<file path="config.mk">
export PLATFORM = ihp-sg13g2
export DESIGN_NAME = wb_port_arbiter_flat
export DESIGN_NICKNAME = d
export VERILOG_FILES = /design/src/rtl/wb_port_arbiter_if.sv /design/src/rtl/wb_port_arbiter.sv /design/src/flat_wrapper.sv
export SDC_FILE = /design/constraint.sdc
export NUM_CORES = 1
export LEC_CHECK = 0
export BUFFER_PORTS_ARGS = -buffer_cell sg13g2_buf_2
export CORE_MARGIN = 18
export CORE_UTILIZATION = 34
export CTS_CLUSTER_SIZE = 6
export DETAILED_ROUTE_END_ITERATION = 6
export GPL_TIMING_DRIVEN = 1
export PLACE_DENSITY = 0.55
export REMOVE_ABC_BUFFERS = 1
export SYNTH_ARGS = -nofsm -noshare
export SYNTH_HDL_FRONTEND = slang
export SYNTH_SLANG_ARGS = --single-unit
export TNS_END_PERCENT = 1
</file>
<file path="constraint.sdc">
create_clock -name clk -period 3.12 [get_ports clk]
set_input_delay 0.312 -clock clk [delete_from_list [all_inputs] [get_ports clk]]
set_output_delay 0.312 -clock clk [all_outputs]
set_load 0.02 [all_outputs]
</file>
<file path="src/rtl/wb_port_arbiter_if.sv">
// Bundles the three producer handshakes, the exception strobe and the register-file write port.
// Pure wiring with no state and no latency.
// Backpressure is carried by the *_ok signals back to the producers.
interface wb_port_arbiter_if #(
  parameter int XLEN = 32
);
  logic [XLEN-1:0] alu_res;
  logic [4:0]      alu_rd;
  logic            alu_res_v;
  logic            alu_ok;

  logic [XLEN-1:0] mem_res;
  logic [4:0]      mem_rd;
  logic            mem_res_v;
  logic            mem_ok;

  logic [XLEN-1:0] csr_res;
  logic [4:0]      csr_rd;
  logic            csr_res_v;
  logic            csr_ok;
  logic            csr_exception;

  logic [XLEN-1:0] result;
  logic [4:0]      rd;
  logic            result_v;
  logic [7:0]      stall_cnt;

  // Arbiter side
  modport slave (
    input  alu_res, alu_rd, alu_res_v,
    input  mem_res, mem_rd, mem_res_v,
    input  csr_res, csr_rd, csr_res_v, csr_exception,
    output alu_ok, mem_ok, csr_ok,
    output result, rd, result_v, stall_cnt
  );

  // Producer / register-manager side
  modport master (
    output alu_res, alu_rd, alu_res_v,
    output mem_res, mem_rd, mem_res_v,
    output csr_res, csr_rd, csr_res_v, csr_exception,
    input  alu_ok, mem_ok, csr_ok,
    input  result, rd, result_v, stall_cnt
  );
endinterface

</file>
<file path="src/rtl/wb_port_arbiter.sv">
// Shares the register-file write port between ALU, MEM and CSR via 1-entry buffers and an aging priority arbiter.
// Latency: transfer at edge N gives result_v in cycle N+1 at the earliest; 1 result/cycle from an uncontested source.
// Backpressure: X_ok = !buffer_valid || granted (ALU/MEM forced low on csr_exception); never depends on X_res_v.
module wb_port_arbiter #(
  parameter int XLEN         = 32,
  parameter int STARVE_LIMIT = 4
) (
  input logic             clk,
  input logic             rst,
  wb_port_arbiter_if.slave bus
);

  localparam int ALU = 0;
  localparam int MEM = 1;
  localparam int CSR = 2;
  localparam int CW  = $clog2(STARVE_LIMIT + 1);
  localparam logic [CW-1:0] LIMIT = CW'(STARVE_LIMIT);

  // Producer inputs gathered into arrays so every source is handled by the same loop
  logic [XLEN-1:0] in_res [3];
  logic [4:0]      in_rd  [3];
  logic [2:0]      in_v;

  assign in_res[ALU] = bus.alu_res;
  assign in_res[MEM] = bus.mem_res;
  assign in_res[CSR] = bus.csr_res;
  assign in_rd[ALU]  = bus.alu_rd;
  assign in_rd[MEM]  = bus.mem_rd;
  assign in_rd[CSR]  = bus.csr_rd;
  assign in_v        = {bus.csr_res_v, bus.mem_res_v, bus.alu_res_v};

  logic [2:0]      buf_v;
  logic [XLEN-1:0] buf_res  [3];
  logic [4:0]      buf_rd   [3];
  logic [CW-1:0]   wait_cnt [3];

  logic [2:0]      eligible;
  logic [2:0]      starved;
  logic [2:0]      cand;
  logic [2:0]      grant;
  logic [2:0]      ok;
  logic [2:0]      xfer;
  logic [2:0]      flush;

  logic [XLEN-1:0] wr_res;
  logic [4:0]      wr_rd;
  logic            wr_v;
  logic [7:0]      stall_q;

  // An exception removes ALU/MEM from contention so only CSR can reach the port that cycle
  assign flush = bus.csr_exception ? 3'b011 : 3'b000;

  // Pick one buffer: starved entries first, then fixed CSR > MEM > ALU priority
  always_comb begin
    eligible = buf_v & ~flush;
    starved  = '0;
    for (int i = 0; i < 3; i++) begin
      if (eligible[i] && (wait_cnt[i] == LIMIT)) begin
        starved[i] = 1'b1;
      end
    end
    cand  = (starved != 3'b000) ? starved : eligible;
    grant = '0;
    if (cand[CSR]) begin
      grant[CSR] = 1'b1;
    end else if (cand[MEM]) begin
      grant[MEM] = 1'b1;
    end else if (cand[ALU]) begin
      grant[ALU] = 1'b1;
    end
  end

  // Ready when the buffer is free or drains this cycle; flushed sources take nothing new
  always_comb begin
    ok = '0;
    for (int i = 0; i < 3; i++) begin
      ok[i] = (!buf_v[i] || grant[i]) && !flush[i];
    end
  end

  assign xfer = in_v & ok;

  // Write port is driven from the granted buffer, zero when idle
  always_comb begin
    wr_res = '0;
    wr_rd  = '0;
    wr_v   = 1'b0;
    for (int i = 0; i < 3; i++) begin
      if (grant[i]) begin
        wr_res = buf_res[i];
        wr_rd  = buf_rd[i];
        wr_v   = 1'b1;
      end
    end
  end

  // Buffer load/drain and wait-counter aging; a reload on the grant edge avoids a bubble
  always_ff @(posedge clk or posedge rst) begin
    if (rst) begin
      buf_v <= '0;
      for (int i = 0; i < 3; i++) begin
        buf_res[i]  <= '0;
        buf_rd[i]   <= '0;
        wait_cnt[i] <= '0;
      end
    end else begin
      for (int i = 0; i < 3; i++) begin
        if (flush[i]) begin
          buf_v[i]    <= 1'b0;
          wait_cnt[i] <= '0;
        end else if (xfer[i] && (in_rd[i] != 5'd0)) begin
          buf_v[i]    <= 1'b1;
          buf_res[i]  <= in_res[i];
          buf_rd[i]   <= in_rd[i];
          wait_cnt[i] <= '0;
        end else if (grant[i]) begin
          // Drained, and any concurrent x0 transfer is simply dropped
          buf_v[i]    <= 1'b0;
          wait_cnt[i] <= '0;
        end else if (buf_v[i] && (wait_cnt[i] != LIMIT)) begin
          wait_cnt[i] <= wait_cnt[i] + CW'(1);
        end
      end
    end
  end

  // Perf counter: cycles with two or more results competing for the port
  always_ff @(posedge clk or posedge rst) begin
    if (rst) begin
      stall_q <= '0;
    end else if (((buf_v[0] & buf_v[1]) | (buf_v[0] & buf_v[2]) | (buf_v[1] & buf_v[2]))
                 && (stall_q != 8'hFF)) begin
      stall_q <= stall_q + 8'd1;
    end
  end

  assign bus.alu_ok    = ok[ALU];
  assign bus.mem_ok    = ok[MEM];
  assign bus.csr_ok    = ok[CSR];
  assign bus.result    = wr_res;
  assign bus.rd        = wr_rd;
  assign bus.result_v  = wr_v;
  assign bus.stall_cnt = stall_q;

endmodule

</file>
<file path="src/flat_wrapper.sv">
// flat-port wrapper written by rule: the top's interface ports become plain ports
module wb_port_arbiter_flat 
#(
  parameter int XLEN         = 32,
  parameter int STARVE_LIMIT = 4
)
  (clk, rst, bus_alu_res, bus_alu_rd, bus_alu_res_v, bus_mem_res, bus_mem_rd, bus_mem_res_v, bus_csr_res, bus_csr_rd, bus_csr_res_v, bus_csr_exception, bus_alu_ok, bus_mem_ok, bus_csr_ok, bus_result, bus_rd, bus_result_v, bus_stall_cnt);
  wb_port_arbiter_if #(.XLEN(XLEN)) bus_i ();
  input logic clk;
  input logic rst;
  input wire logic [$bits(bus_i.alu_res)-1:0] bus_alu_res;
  input wire logic [$bits(bus_i.alu_rd)-1:0] bus_alu_rd;
  input wire logic [$bits(bus_i.alu_res_v)-1:0] bus_alu_res_v;
  input wire logic [$bits(bus_i.mem_res)-1:0] bus_mem_res;
  input wire logic [$bits(bus_i.mem_rd)-1:0] bus_mem_rd;
  input wire logic [$bits(bus_i.mem_res_v)-1:0] bus_mem_res_v;
  input wire logic [$bits(bus_i.csr_res)-1:0] bus_csr_res;
  input wire logic [$bits(bus_i.csr_rd)-1:0] bus_csr_rd;
  input wire logic [$bits(bus_i.csr_res_v)-1:0] bus_csr_res_v;
  input wire logic [$bits(bus_i.csr_exception)-1:0] bus_csr_exception;
  output wire logic [$bits(bus_i.alu_ok)-1:0] bus_alu_ok;
  output wire logic [$bits(bus_i.mem_ok)-1:0] bus_mem_ok;
  output wire logic [$bits(bus_i.csr_ok)-1:0] bus_csr_ok;
  output wire logic [$bits(bus_i.result)-1:0] bus_result;
  output wire logic [$bits(bus_i.rd)-1:0] bus_rd;
  output wire logic [$bits(bus_i.result_v)-1:0] bus_result_v;
  output wire logic [$bits(bus_i.stall_cnt)-1:0] bus_stall_cnt;
  assign bus_i.alu_res = bus_alu_res;
  assign bus_i.alu_rd = bus_alu_rd;
  assign bus_i.alu_res_v = bus_alu_res_v;
  assign bus_i.mem_res = bus_mem_res;
  assign bus_i.mem_rd = bus_mem_rd;
  assign bus_i.mem_res_v = bus_mem_res_v;
  assign bus_i.csr_res = bus_csr_res;
  assign bus_i.csr_rd = bus_csr_rd;
  assign bus_i.csr_res_v = bus_csr_res_v;
  assign bus_i.csr_exception = bus_csr_exception;
  assign bus_alu_ok = bus_i.alu_ok;
  assign bus_mem_ok = bus_i.mem_ok;
  assign bus_csr_ok = bus_i.csr_ok;
  assign bus_result = bus_i.result;
  assign bus_rd = bus_i.rd;
  assign bus_result_v = bus_i.result_v;
  assign bus_stall_cnt = bus_i.stall_cnt;
  wb_port_arbiter #(.XLEN(XLEN), .STARVE_LIMIT(STARVE_LIMIT)) u_core (.clk(clk), .rst(rst), .bus(bus_i));
endmodule
</file>
# Yosys cells after proc, flatten, opt, wreduce, memory -nomap -nowiden

Index checks and enable logic that the tools add are counted.

$add $sub $neg: 4
Equal/unequal tests: 7
Muxes and demuxes: 40
Bitwise logic cells: 11
Reductions and logical operators: 35

Operators with widths:

| kind                    | number |
|---|---|
| $mux 32                 | 3 |
| $mux 3                  | 13 |
| $mux 1                  | 19 |
| $mux 5                  | 3 |
| $reduce_bool 5->1       | 3 |
| $logic_and 1x1->1       | 13 |
| $reduce_bool 3->1       | 4 |
| $reduce_bool 4->1       | 3 |
| $add 3x1->3 const B     | 3 |
| $eq 3x3->1 const B      | 3 |
| $ne 3x3->1 const B      | 3 |
| $add 8x1->8 const B     | 1 |
| $ne 8x8->1 const B      | 1 |
| $and 3x3->3             | 2 |
| $reduce_and 2->1        | 3 |
| $logic_not 1->1         | 5 |
| $mux 2                  | 2 |
| $and 1x1->1             | 3 |
| $logic_or 1x1->1        | 3 |
| $not 3->3               | 1 |
| $not 1->1               | 2 |
| $or 1x1->1              | 2 |
| $logic_not 1->1 const A | 1 |
| $not 1->1 const A       | 1 |

Flip-flop bits (word level): 131
Input bits: 117
Output and inout port bits: 49

# Longest topological paths before layout

Gate-level depths: netlist of the first run.

Depth after elaboration: 16
Gate-level depth with buffers: 10
Mapped depth without buffers: 6

# Worst setup path before layout of the first run

OpenSTA, ideal clock, no wires.

Kind: input-to-output
From: input port bus_csr_exception
To: output port bus_result[10]
Arrival: 1.320 ns
Slack: 1.488 ns
Cell stages on the path: 9
Buffers on the path: 3
Cells stage by stage: buf_16 -> nand2b_2 -> or3_1 -> o21ai_1 -> nor2b_1 -> buf_2 -> buf_2 -> a22oi_1 -> o21ai_1

Cells in the longest elaborated chain, start to end: 13

RTL lines:

| item                  | RTL line              | text |
|---|---|---|
| start: declaration    | flat_wrapper.sv:20    | `input wire logic [$bits(bus_i.csr_exception)-1:0] bus_csr_exception;` |
| $mux 2 (*)            | wb_port_arbiter.sv:51 | `assign flush = bus.csr_exception ? 3'b011 : 3'b000;` |
| $not 3->3 (*)         | wb_port_arbiter.sv:55 | `eligible = buf_v & ~flush;` |
| $and 3x3->3 (*)       | wb_port_arbiter.sv:55 |  |
| $logic_and 1x1->1     | wb_port_arbiter.sv:58 | `if (eligible[i] && (wait_cnt[i] == LIMIT)) begin` |
| $mux 1                | wb_port_arbiter.sv:58 |  |
| $reduce_bool 3->1     | wb_port_arbiter.sv:62 | `cand = (starved != 3'b000) ? starved : eligible;` |
| $mux 3 (*)            | wb_port_arbiter.sv:62 |  |
| $mux 1                | wb_port_arbiter.sv:68 | `end else if (cand[ALU]) begin` |
| $mux 1                | wb_port_arbiter.sv:66 | `end else if (cand[MEM]) begin` |
| $mux 2                | wb_port_arbiter.sv:64 | `if (cand[CSR]) begin` |
| $mux 32 (2 in series) | wb_port_arbiter.sv:89 | `if (grant[i]) begin` |
| $mux 32 (*)           | wb_port_arbiter.sv:89 |  |
| end: declaration      | flat_wrapper.sv:24    | `output wire logic [$bits(bus_i.result)-1:0] bus_result;` |

Mark *: on every way between the ends. The rest lies on a longest branch, timed or not.

# Worst setup path after layout of the first run

From: register u_core.wait_cnt[7] (netlist name)
To: output port bus_result[18]

Cells in the longest elaborated chain, start to end: 11

RTL lines:

| item                             | RTL line               | text |
|---|---|---|
| start: declaration               | wb_port_arbiter.sv:35  | `logic [CW-1:0] wait_cnt [3];` |
| start signal: indexed assignment | wb_port_arbiter.sv:121 | `wait_cnt[i] <= wait_cnt[i] + CW'(1);` |
| $eq 3x3->1 (*)                   | wb_port_arbiter.sv:58  |  |
| $logic_and 1x1->1 (*)            | wb_port_arbiter.sv:58  |  |
| $mux 1 (*)                       | wb_port_arbiter.sv:58  |  |
| $reduce_bool 3->1                | wb_port_arbiter.sv:62  |  |
| $mux 3 (*)                       | wb_port_arbiter.sv:62  |  |
| $mux 1                           | wb_port_arbiter.sv:68  |  |
| $mux 1                           | wb_port_arbiter.sv:66  |  |
| $mux 2                           | wb_port_arbiter.sv:64  |  |
| $mux 32 (2 in series)            | wb_port_arbiter.sv:89  |  |
| $mux 32 (*)                      | wb_port_arbiter.sv:89  |  |

Marks and branches as above.

==> results of run 1 <==
[area by class of cell]
cell class | instances | area, um^2 | share of cell area [%]
sequential | 131 | 6418 | 45.99
multi-input combinational | 322 | 4026 | 28.85
timing repair buffer | 225 | 1952 | 13.99
clock buffer | 49 | 1504 | 10.78
inverter | 7 | 38.10 | 0.2730
clock inverter | 3 | 16.33 | 0.1170
[power groups by stage]
stage / Sequential (uW) / Clock [uW] / Combinational, uW
4_1_cts: 2740 / 2160 / 553
6_report: 2740 / 2140 / 545
5_1_grt: 2760 / 2250 / 597
2_1_floorplan: 2750 / 0 / 338
3_3_place_gp: 2750 / 0 / 542
3_5_place_dp: 2750 / 0 / 548
[worst min-delay path: cells and delay by family]
kind / cells / cell delay, ns
simple gates: 2 / 0.08
buf+inv: 1 / 0.07
[sequential cells by signal, indices dropped and copies added, names as in the netlist]
register              count
u_core.buf_res           96
u_core.buf_rd            15
u_core.wait_cnt           9
u_core.bus.stall_cnt      8
u_core.buf_v              3
[Yosys cell counts]
cell type    n
nor2_1       9
dfrbpq_1   131
nand4_1      1
buf_2       17
buf_16       4
and2_1       7
buf_1        6
nor2_2       1
a22oi_1     40
o21ai_1     50
a21oi_2      1
or4_1        2
nor4_1       1
a21oi_1      9
nand3_1      6
a21o_1       3
nand2_2      1
nor2b_1      6
nand2b_1     5
nand3b_1     1
nor3_1       6
buf_8        2
inv_1        7
and3_1       3
xor2_1       3
nor2b_2      1
nand2_1     46
nand2b_2     1
xnor2_1      8
mux2_1     103
mux2_2       7
or3_1        1
buf_4        5
[per-stage QoR]
stage / total power [uW] / setup slack, ns / cells / util, % / instance area [um^2]
finish: 5420 / 0.5297 / 737 / 43.87 / 13950
global route: 5605 / 0.2754 / 737 / 43.87 / 13950
CTS: 5455 / 0.4920 / 737 / 43.87 / 13950
detailed placement: 3301 / 0.8971 / 685 / 39.09 / 12430
global placement: 3290 / 0.9612 / 685 / 39.09 / 12430
floorplan: 3091 / 0.2767 / 460 / - / 10480
[worst max-delay path by stage]
| stage | end | depth (start not counted) | from |
|---|---|---|---|
| 2_1_floorplan | bus_rd[0] | 6 | u_core.buf_v[0] |
| 3_3_place_gp | bus_result[20] | 10 | bus_csr_exception |
| 3_5_place_dp | bus_result[18] | 9 | u_core.wait_cnt[7] |
| 4_1_cts | bus_result[18] | 9 | u_core.wait_cnt[7] |
| 5_1_grt | bus_result[29] | 9 | u_core.buf_v[0] |
| 6_report | bus_result[18] | 9 | u_core.wait_cnt[7] |
[per-layer routing]
| layer | routed length, um | vias to the layer above |
|---|---|---|
| Metal4 | 227 | 0 |
| Metal5 | 0 | - |
| Metal2 | 12660 | 2165 |
| Metal3 | 11430 | 40 |
| Metal1 | - | 2346 |
[placed cells by master, fill, tap and decap left out, types with 7 or more instances in the layout]
cell type  instances
nand2_1           46
buf_2            172
nor2_1             9
buf_16            16
xnor2_1            8
a22oi_1           40
inv_1             10
and2_1             7
mux2_2             7
buf_1             52
mux2_1           103
dfrbpq_1         131
a21oi_1            9
o21ai_1           50
buf_8             33
[cells by family (layout without fill, tap and decap cells)]
family | after synthesis | after routing
DFF | 131 | 131
AOI/OAI and AO/OA | 103 | 103
buffers and inverters | 41 | 284
muxes | 110 | 110
xor gates and xnor gates | 11 | 11
and+or+nand+nor | 98 | 98
==> flow_metrics.tcl, run 1 <==
set metrics [dict create \
    r2r-end "u_core.buf_res[54]" \
    ctsHoldBuffers 0 \
    clkTransAtPathRegs_ns 0.02 \
    fp-row-count 47 \
    critical_path_buf_inv_count 3 \
    clock_sinks 131 \
    whs_endpoint "u_core.buf_rd[8]" \
    vias 4551 \
    use_metal2_pct 16.51 \
    first_global_vias 5108 \
    crit_top_cell "o21ai_1" \
    grt.metal4_usage_pct 0 \
    cp.arrival_ns 2.28 \
    tap_cells 0 \
    slew-limit-headroom_pct 75.04 \
    drv_fanout 1 \
    antenna-diode-count 0 \
    p_int_uw 4431 \
    critPathSlowestCell "nor2b_1" \
    grt_pass1_wl_mm 36.39 \
    ant_nets 0 \
    grt_max_degree 17 \
    dieHeight_um 215.7 \
    worstMarginPinSlew_ns 0.6257 \
    yosysTopAreaCellShare_pct 58.45 \
    worstSetupStartpointType "flop" \
    p_clk_share_pct 39.4 \
    cts_buffers 49 \
    fp.dieW_um 215.7 \
    required_ns 2.81 \
    area_growth_pct 27.08 \
    grtUsagemetal3_pct 11.91 \
    ys_top_cells_by_area "dfrbpq_1 (58%), mux2_1 (17%), o21ai_1 (4.1%)" \
    cts-resized-gates 0 \
    synth-seq-cells 131 \
    finalCriticalPeriod_ns 2.590 \
    gp_congestion 0.5515 \
    rsz0062_at_grt "no" \
    status "finished with violations" \
    seqPwrFrac_pct 50.5 \
    max_stage_delay_ns 0.34 \
    skew_ns 0.005941 \
    synth_seq_area_share_pct 58.45 \
    via_per_inst 6.175 \
    cp_cell_sequence "nand2b_1, o21ai_1, o21ai_1, nor2b_1, buf_2, buf_1, a22oi_1, o21ai_1, buf_2" \
    yosysWarnings 1 \
    p_sw_uw 987.6 \
    p_sw_share_pct 18.22 \
    endpoint_kind "primary output" \
    p_leak_uw 1.220 \
    fmax_ghz 0.3861 \
    finalSetupViolCount 0 \
    cap_violations 0 \
    synth_mux_area_share_pct 18.29 \
    power_density_nw_per_um2 388.4 \
    top_usage_layer "Metal2" \
    ff2ff_setup_slack_ns 1.12 \
    clockRootBuffer "buf_8" \
    h-tree-depth 5 \
    dieArea_um2 46530 \
    route.detailed.drc 0 \
    finalCritPeriodShare_pct 83.02 \
    cts_setup_buffers 0 \
    grt.overflow.total 0 \
    initial_utilization_pct 34.52 \
    syn_area_um2 10980 \
    slew_viol_final 0 \
    power_frac_comb_pct 10.1 \
    hpwl_mm 19.05 \
    synthCells 494 \
    grt_use_total_pct 6.994 \
    hold_viol_final 0 \
    avgSynthCellArea_um2 22.23 \
    clock_path_buffers 3 \
    timing.rr.start "u_core.buf_v[1]" \
    portBuffers 165 \
    hold_path_class "primary input to flop" \
    n_fill_cell 1885 \
    synth_comb_area_leader "multiplexers" \
    synth_top_cell_by_area "dfrbpq_1" \
    hold_start "bus_mem_rd[3]" \
    fin_tns_setup_ns 0 \
    pin_count 166 \
    drive_gt1_share_pct 31.75 \
    synthXorXnorAreaFrac_pct 1.454 \
    drtIter0Drc 162 \
    clk_latency_ns 0.37 \
    synth_compound_gate_area_share_pct 9.307 \
    crit_family "compound AO/OA/AOI/OAI gates" \
    criticalPathCategory "flop to primary output" \
    vdd_drop_max_uv 7101 \
    nets 853 \
    violations "max-fanout violations" \
    antenna_found_initial 0 \
    crit_path_max_fanout 8 \
    whs_ns 0.1344 \
    hold_depth 3 \
    reg2reg_depth 7 \
    routedWlPerCell_um 32.99 \
    dr.pass1.iters 4 \
    synthSimpleGateAreaFrac_pct 7.602 \
    core_area_um2 31810 \
    drt-total-wl_mm 24.32 \
    cts_tree "done" \
    synthDistinctLibCells 33 \
]
Power figures use the tool's default switching activity.
==> run 2, diff against run 1 <==
- PLACE_DENSITY: 0.55 -> 0.57
- clock period: 3.12 -> 2.2 ns (I/O delays scaled with it)
==> flow_metrics.tcl, run 2 (synthesis gave the netlist of run 1 again) <==
set metrics [dict create \
    route.metal3.wl_mm 11.53 \
    clock_path_buffers 3 \
    drv_fanout 1 \
    skew_ns 0.02558 \
    area_growth_pct 34.47 \
    crit_path_max_fanout 8 \
    top_register "u_core.buf_res" \
    grt.overflow.total 0 \
    critical_path_buf_inv_count 3 \
    rsz0062_at_grt "yes" \
    layout_commonest_cell "buf_2" \
    p_sw_share_pct 18.46 \
    antenna_found_initial 0 \
    worstMarginPinSlew_ns 0.6507 \
    via_per_inst 6.070 \
    fmax_ghz 0.4911 \
    hold_viol_final 0 \
    violations "max-fanout violations" \
    cp_cell_sequence "nand2b_2, or3_1, o21ai_1, nor2b_1, buf_2, buf_1, a22oi_1, o21ai_1, buf_2" \
    initial_utilization_pct 34.52 \
    fin_tns_setup_ns 0 \
    h-tree-depth 5 \
    largest_reg_flops 96 \
    slew_viol_final 0 \
    wl_metal2_mm 13.40 \
    endpoint_kind "primary output" \
    p_sw_uw 1435 \
    tap_cells 0 \
    power_density_nw_per_um2 526.2 \
    finalCriticalPeriod_ns 2.036 \
    n_fill_cell 1822 \
    grt_pass1_wl_mm 36.96 \
    p_int_uw 6334 \
    hold_path_class "primary input to flop" \
    criticalPathCategory "flop to primary output" \
    dieHeight_um 215.7 \
    grt_use_total_pct 7.071 \
    nets 906 \
    core_area_um2 31810 \
    drive_gt1_share_pct 31.90 \
    final_util_pct 46.42 \
    cp.arrival_ns 1.82 \
    drt-total-wl_mm 25.29 \
    vias 4795 \
    portBuffers 165 \
    final_cell_mix "buf_2 (189), dfrbpq_1 (131), mux2_1 (103), o21ai_1 (50)" \
    cts_tree "done" \
    power_frac_comb_pct 10.7 \
    grt_max_degree 17 \
    finalSetupViolCount 0 \
    route.detailed.drc 0 \
    max_stage_delay_ns 0.26 \
    gp_congestion 0.5531 \
    finalCritPeriodShare_pct 92.56 \
    cap_violations 0 \
    seqPwrFrac_pct 50.0 \
    crit_family "simple AND/OR/NAND/NOR gates" \
    critPathSlowestCell "dfrbpq_1" \
    fp-row-count 47 \
    power_uw 7770 \
    dieArea_um2 46530 \
    p_clk_share_pct 39.3 \
    p_leak_uw 1.188 \
    pin_count 166 \
    required_ns 1.98 \
    fp.dieW_um 215.7 \
    routedWlPerCell_um 32.01 \
    whs_ns 0.04364 \
    clkTransAtPathRegs_ns 0.03 \
    antenna-diode-count 0 \
    vdd_drop_max_uv 6005 \
    status "finished with violations" \
    dr.pass1.iters 4 \
    cts_buffers 49 \
    drtIter0Drc 215 \
    slew-limit-headroom_pct 74.05 \
    hpwl_mm 19.24 \
    clock_sinks 131 \
    first_global_vias 5142 \
    routed-wl-metal4_um 351 \
    reg_top3 "u_core.buf_res (96), u_core.buf_rd (15), u_core.wait_cnt (9)" \
    clockRootBuffer "buf_8" \
    clk_latency_ns 0.38 \
    worstSetupStartpointType "flop" \
    ant_nets 0 \
]
==> run 2: changes by cell type in the layout (fill, tap and decap cells not counted) <==
cell / previous run / this run
buf_8: 33 / 34
buf_2: 172 / 189
a21oi_2: 1 / 2
dlygate4sd3_1: 0 / 42
buf_4: 1 / 0
buf_1: 52 / 46
a21oi_1: 9 / 8
==> run 2: metrics by stage <==
step                setup slack (ns)  instances  instance area, um^2
global route                -0.02017        790                14770
floorplan                    -0.5513        460                10480
global placement              0.2685        693                12520
finish                        0.1637        790                14770
CTS                          0.07189        748                14070
detailed placement            0.2625        693                12520
==> run 2: layout make-up <==
type	instances	area (um^2)	share of cell area, %
timing repair buffer	278	2758	18.68
clock inverter	3	16.33	0.1106
inverter	7	38.10	0.2580
multi-input combinational	322	4032	27.30
sequential	131	6418	43.46
clock buffer	49	1504	10.19
==> run 2: final timing paths <==
check	from	end	slack, ns	cells past startpoint
worst min register to register	u_core.bus.stall_cnt[4]	u_core.bus.stall_cnt[4]	0.29	1
min in group asynchronous	rst	u_core.bus.stall_cnt[3]	0.23	2
worst max-delay path	u_core.buf_v[0]	bus_rd[2]	0.16	9
max in group asynchronous	rst	u_core.buf_res[20]	1.27	5
worst min-delay path	bus_alu_res[16]	u_core.buf_res[80]	0.04	2
worst max register to register	u_core.buf_v[1]	u_core.buf_res[47]	0.26	8
==> run 2: what timing repair did <==
action / 4_1_cts / 5_1_grt
endpoints found under the setup margin: 6 / 13
pin swaps: 2 / 0
setup buffers: 3 / 0
gates resized for setup: 0 / 6
hold buffers: 0 / 42
endpoints found under the hold margin: 0 / 42
==> run 2: layer usage <==
layer	vias to the layer above	track usage (%)	share of wire, %
Metal3	59	11.85	46
Metal4	0	0	1.4
Metal2	2260	16.94	53
Metal5	-	0	0
Metal1	2476	-	-
==> run 2: worst register-to-register path: stages (launching register included) <==
cell      delay [ns]
dfrbpq_1        0.25
nor2b_1         0.14
o21ai_1         0.08
buf_1           0.12
o21ai_1         0.13
nand3b_1        0.56
buf_8           0.23
buf_2           0.15
mux2_1          0.16
==> run 2: power by group through the flow <==
stage          Combinational, uW  Clock, uW  Sequential [uW]
2_1_floorplan                480          0             3900
3_3_place_gp                 776          0             3900
3_5_place_dp                 785          0             3910
4_1_cts                      792       3080             3890
5_1_grt                      908       3210             3920
6_report                     833       3050             3890
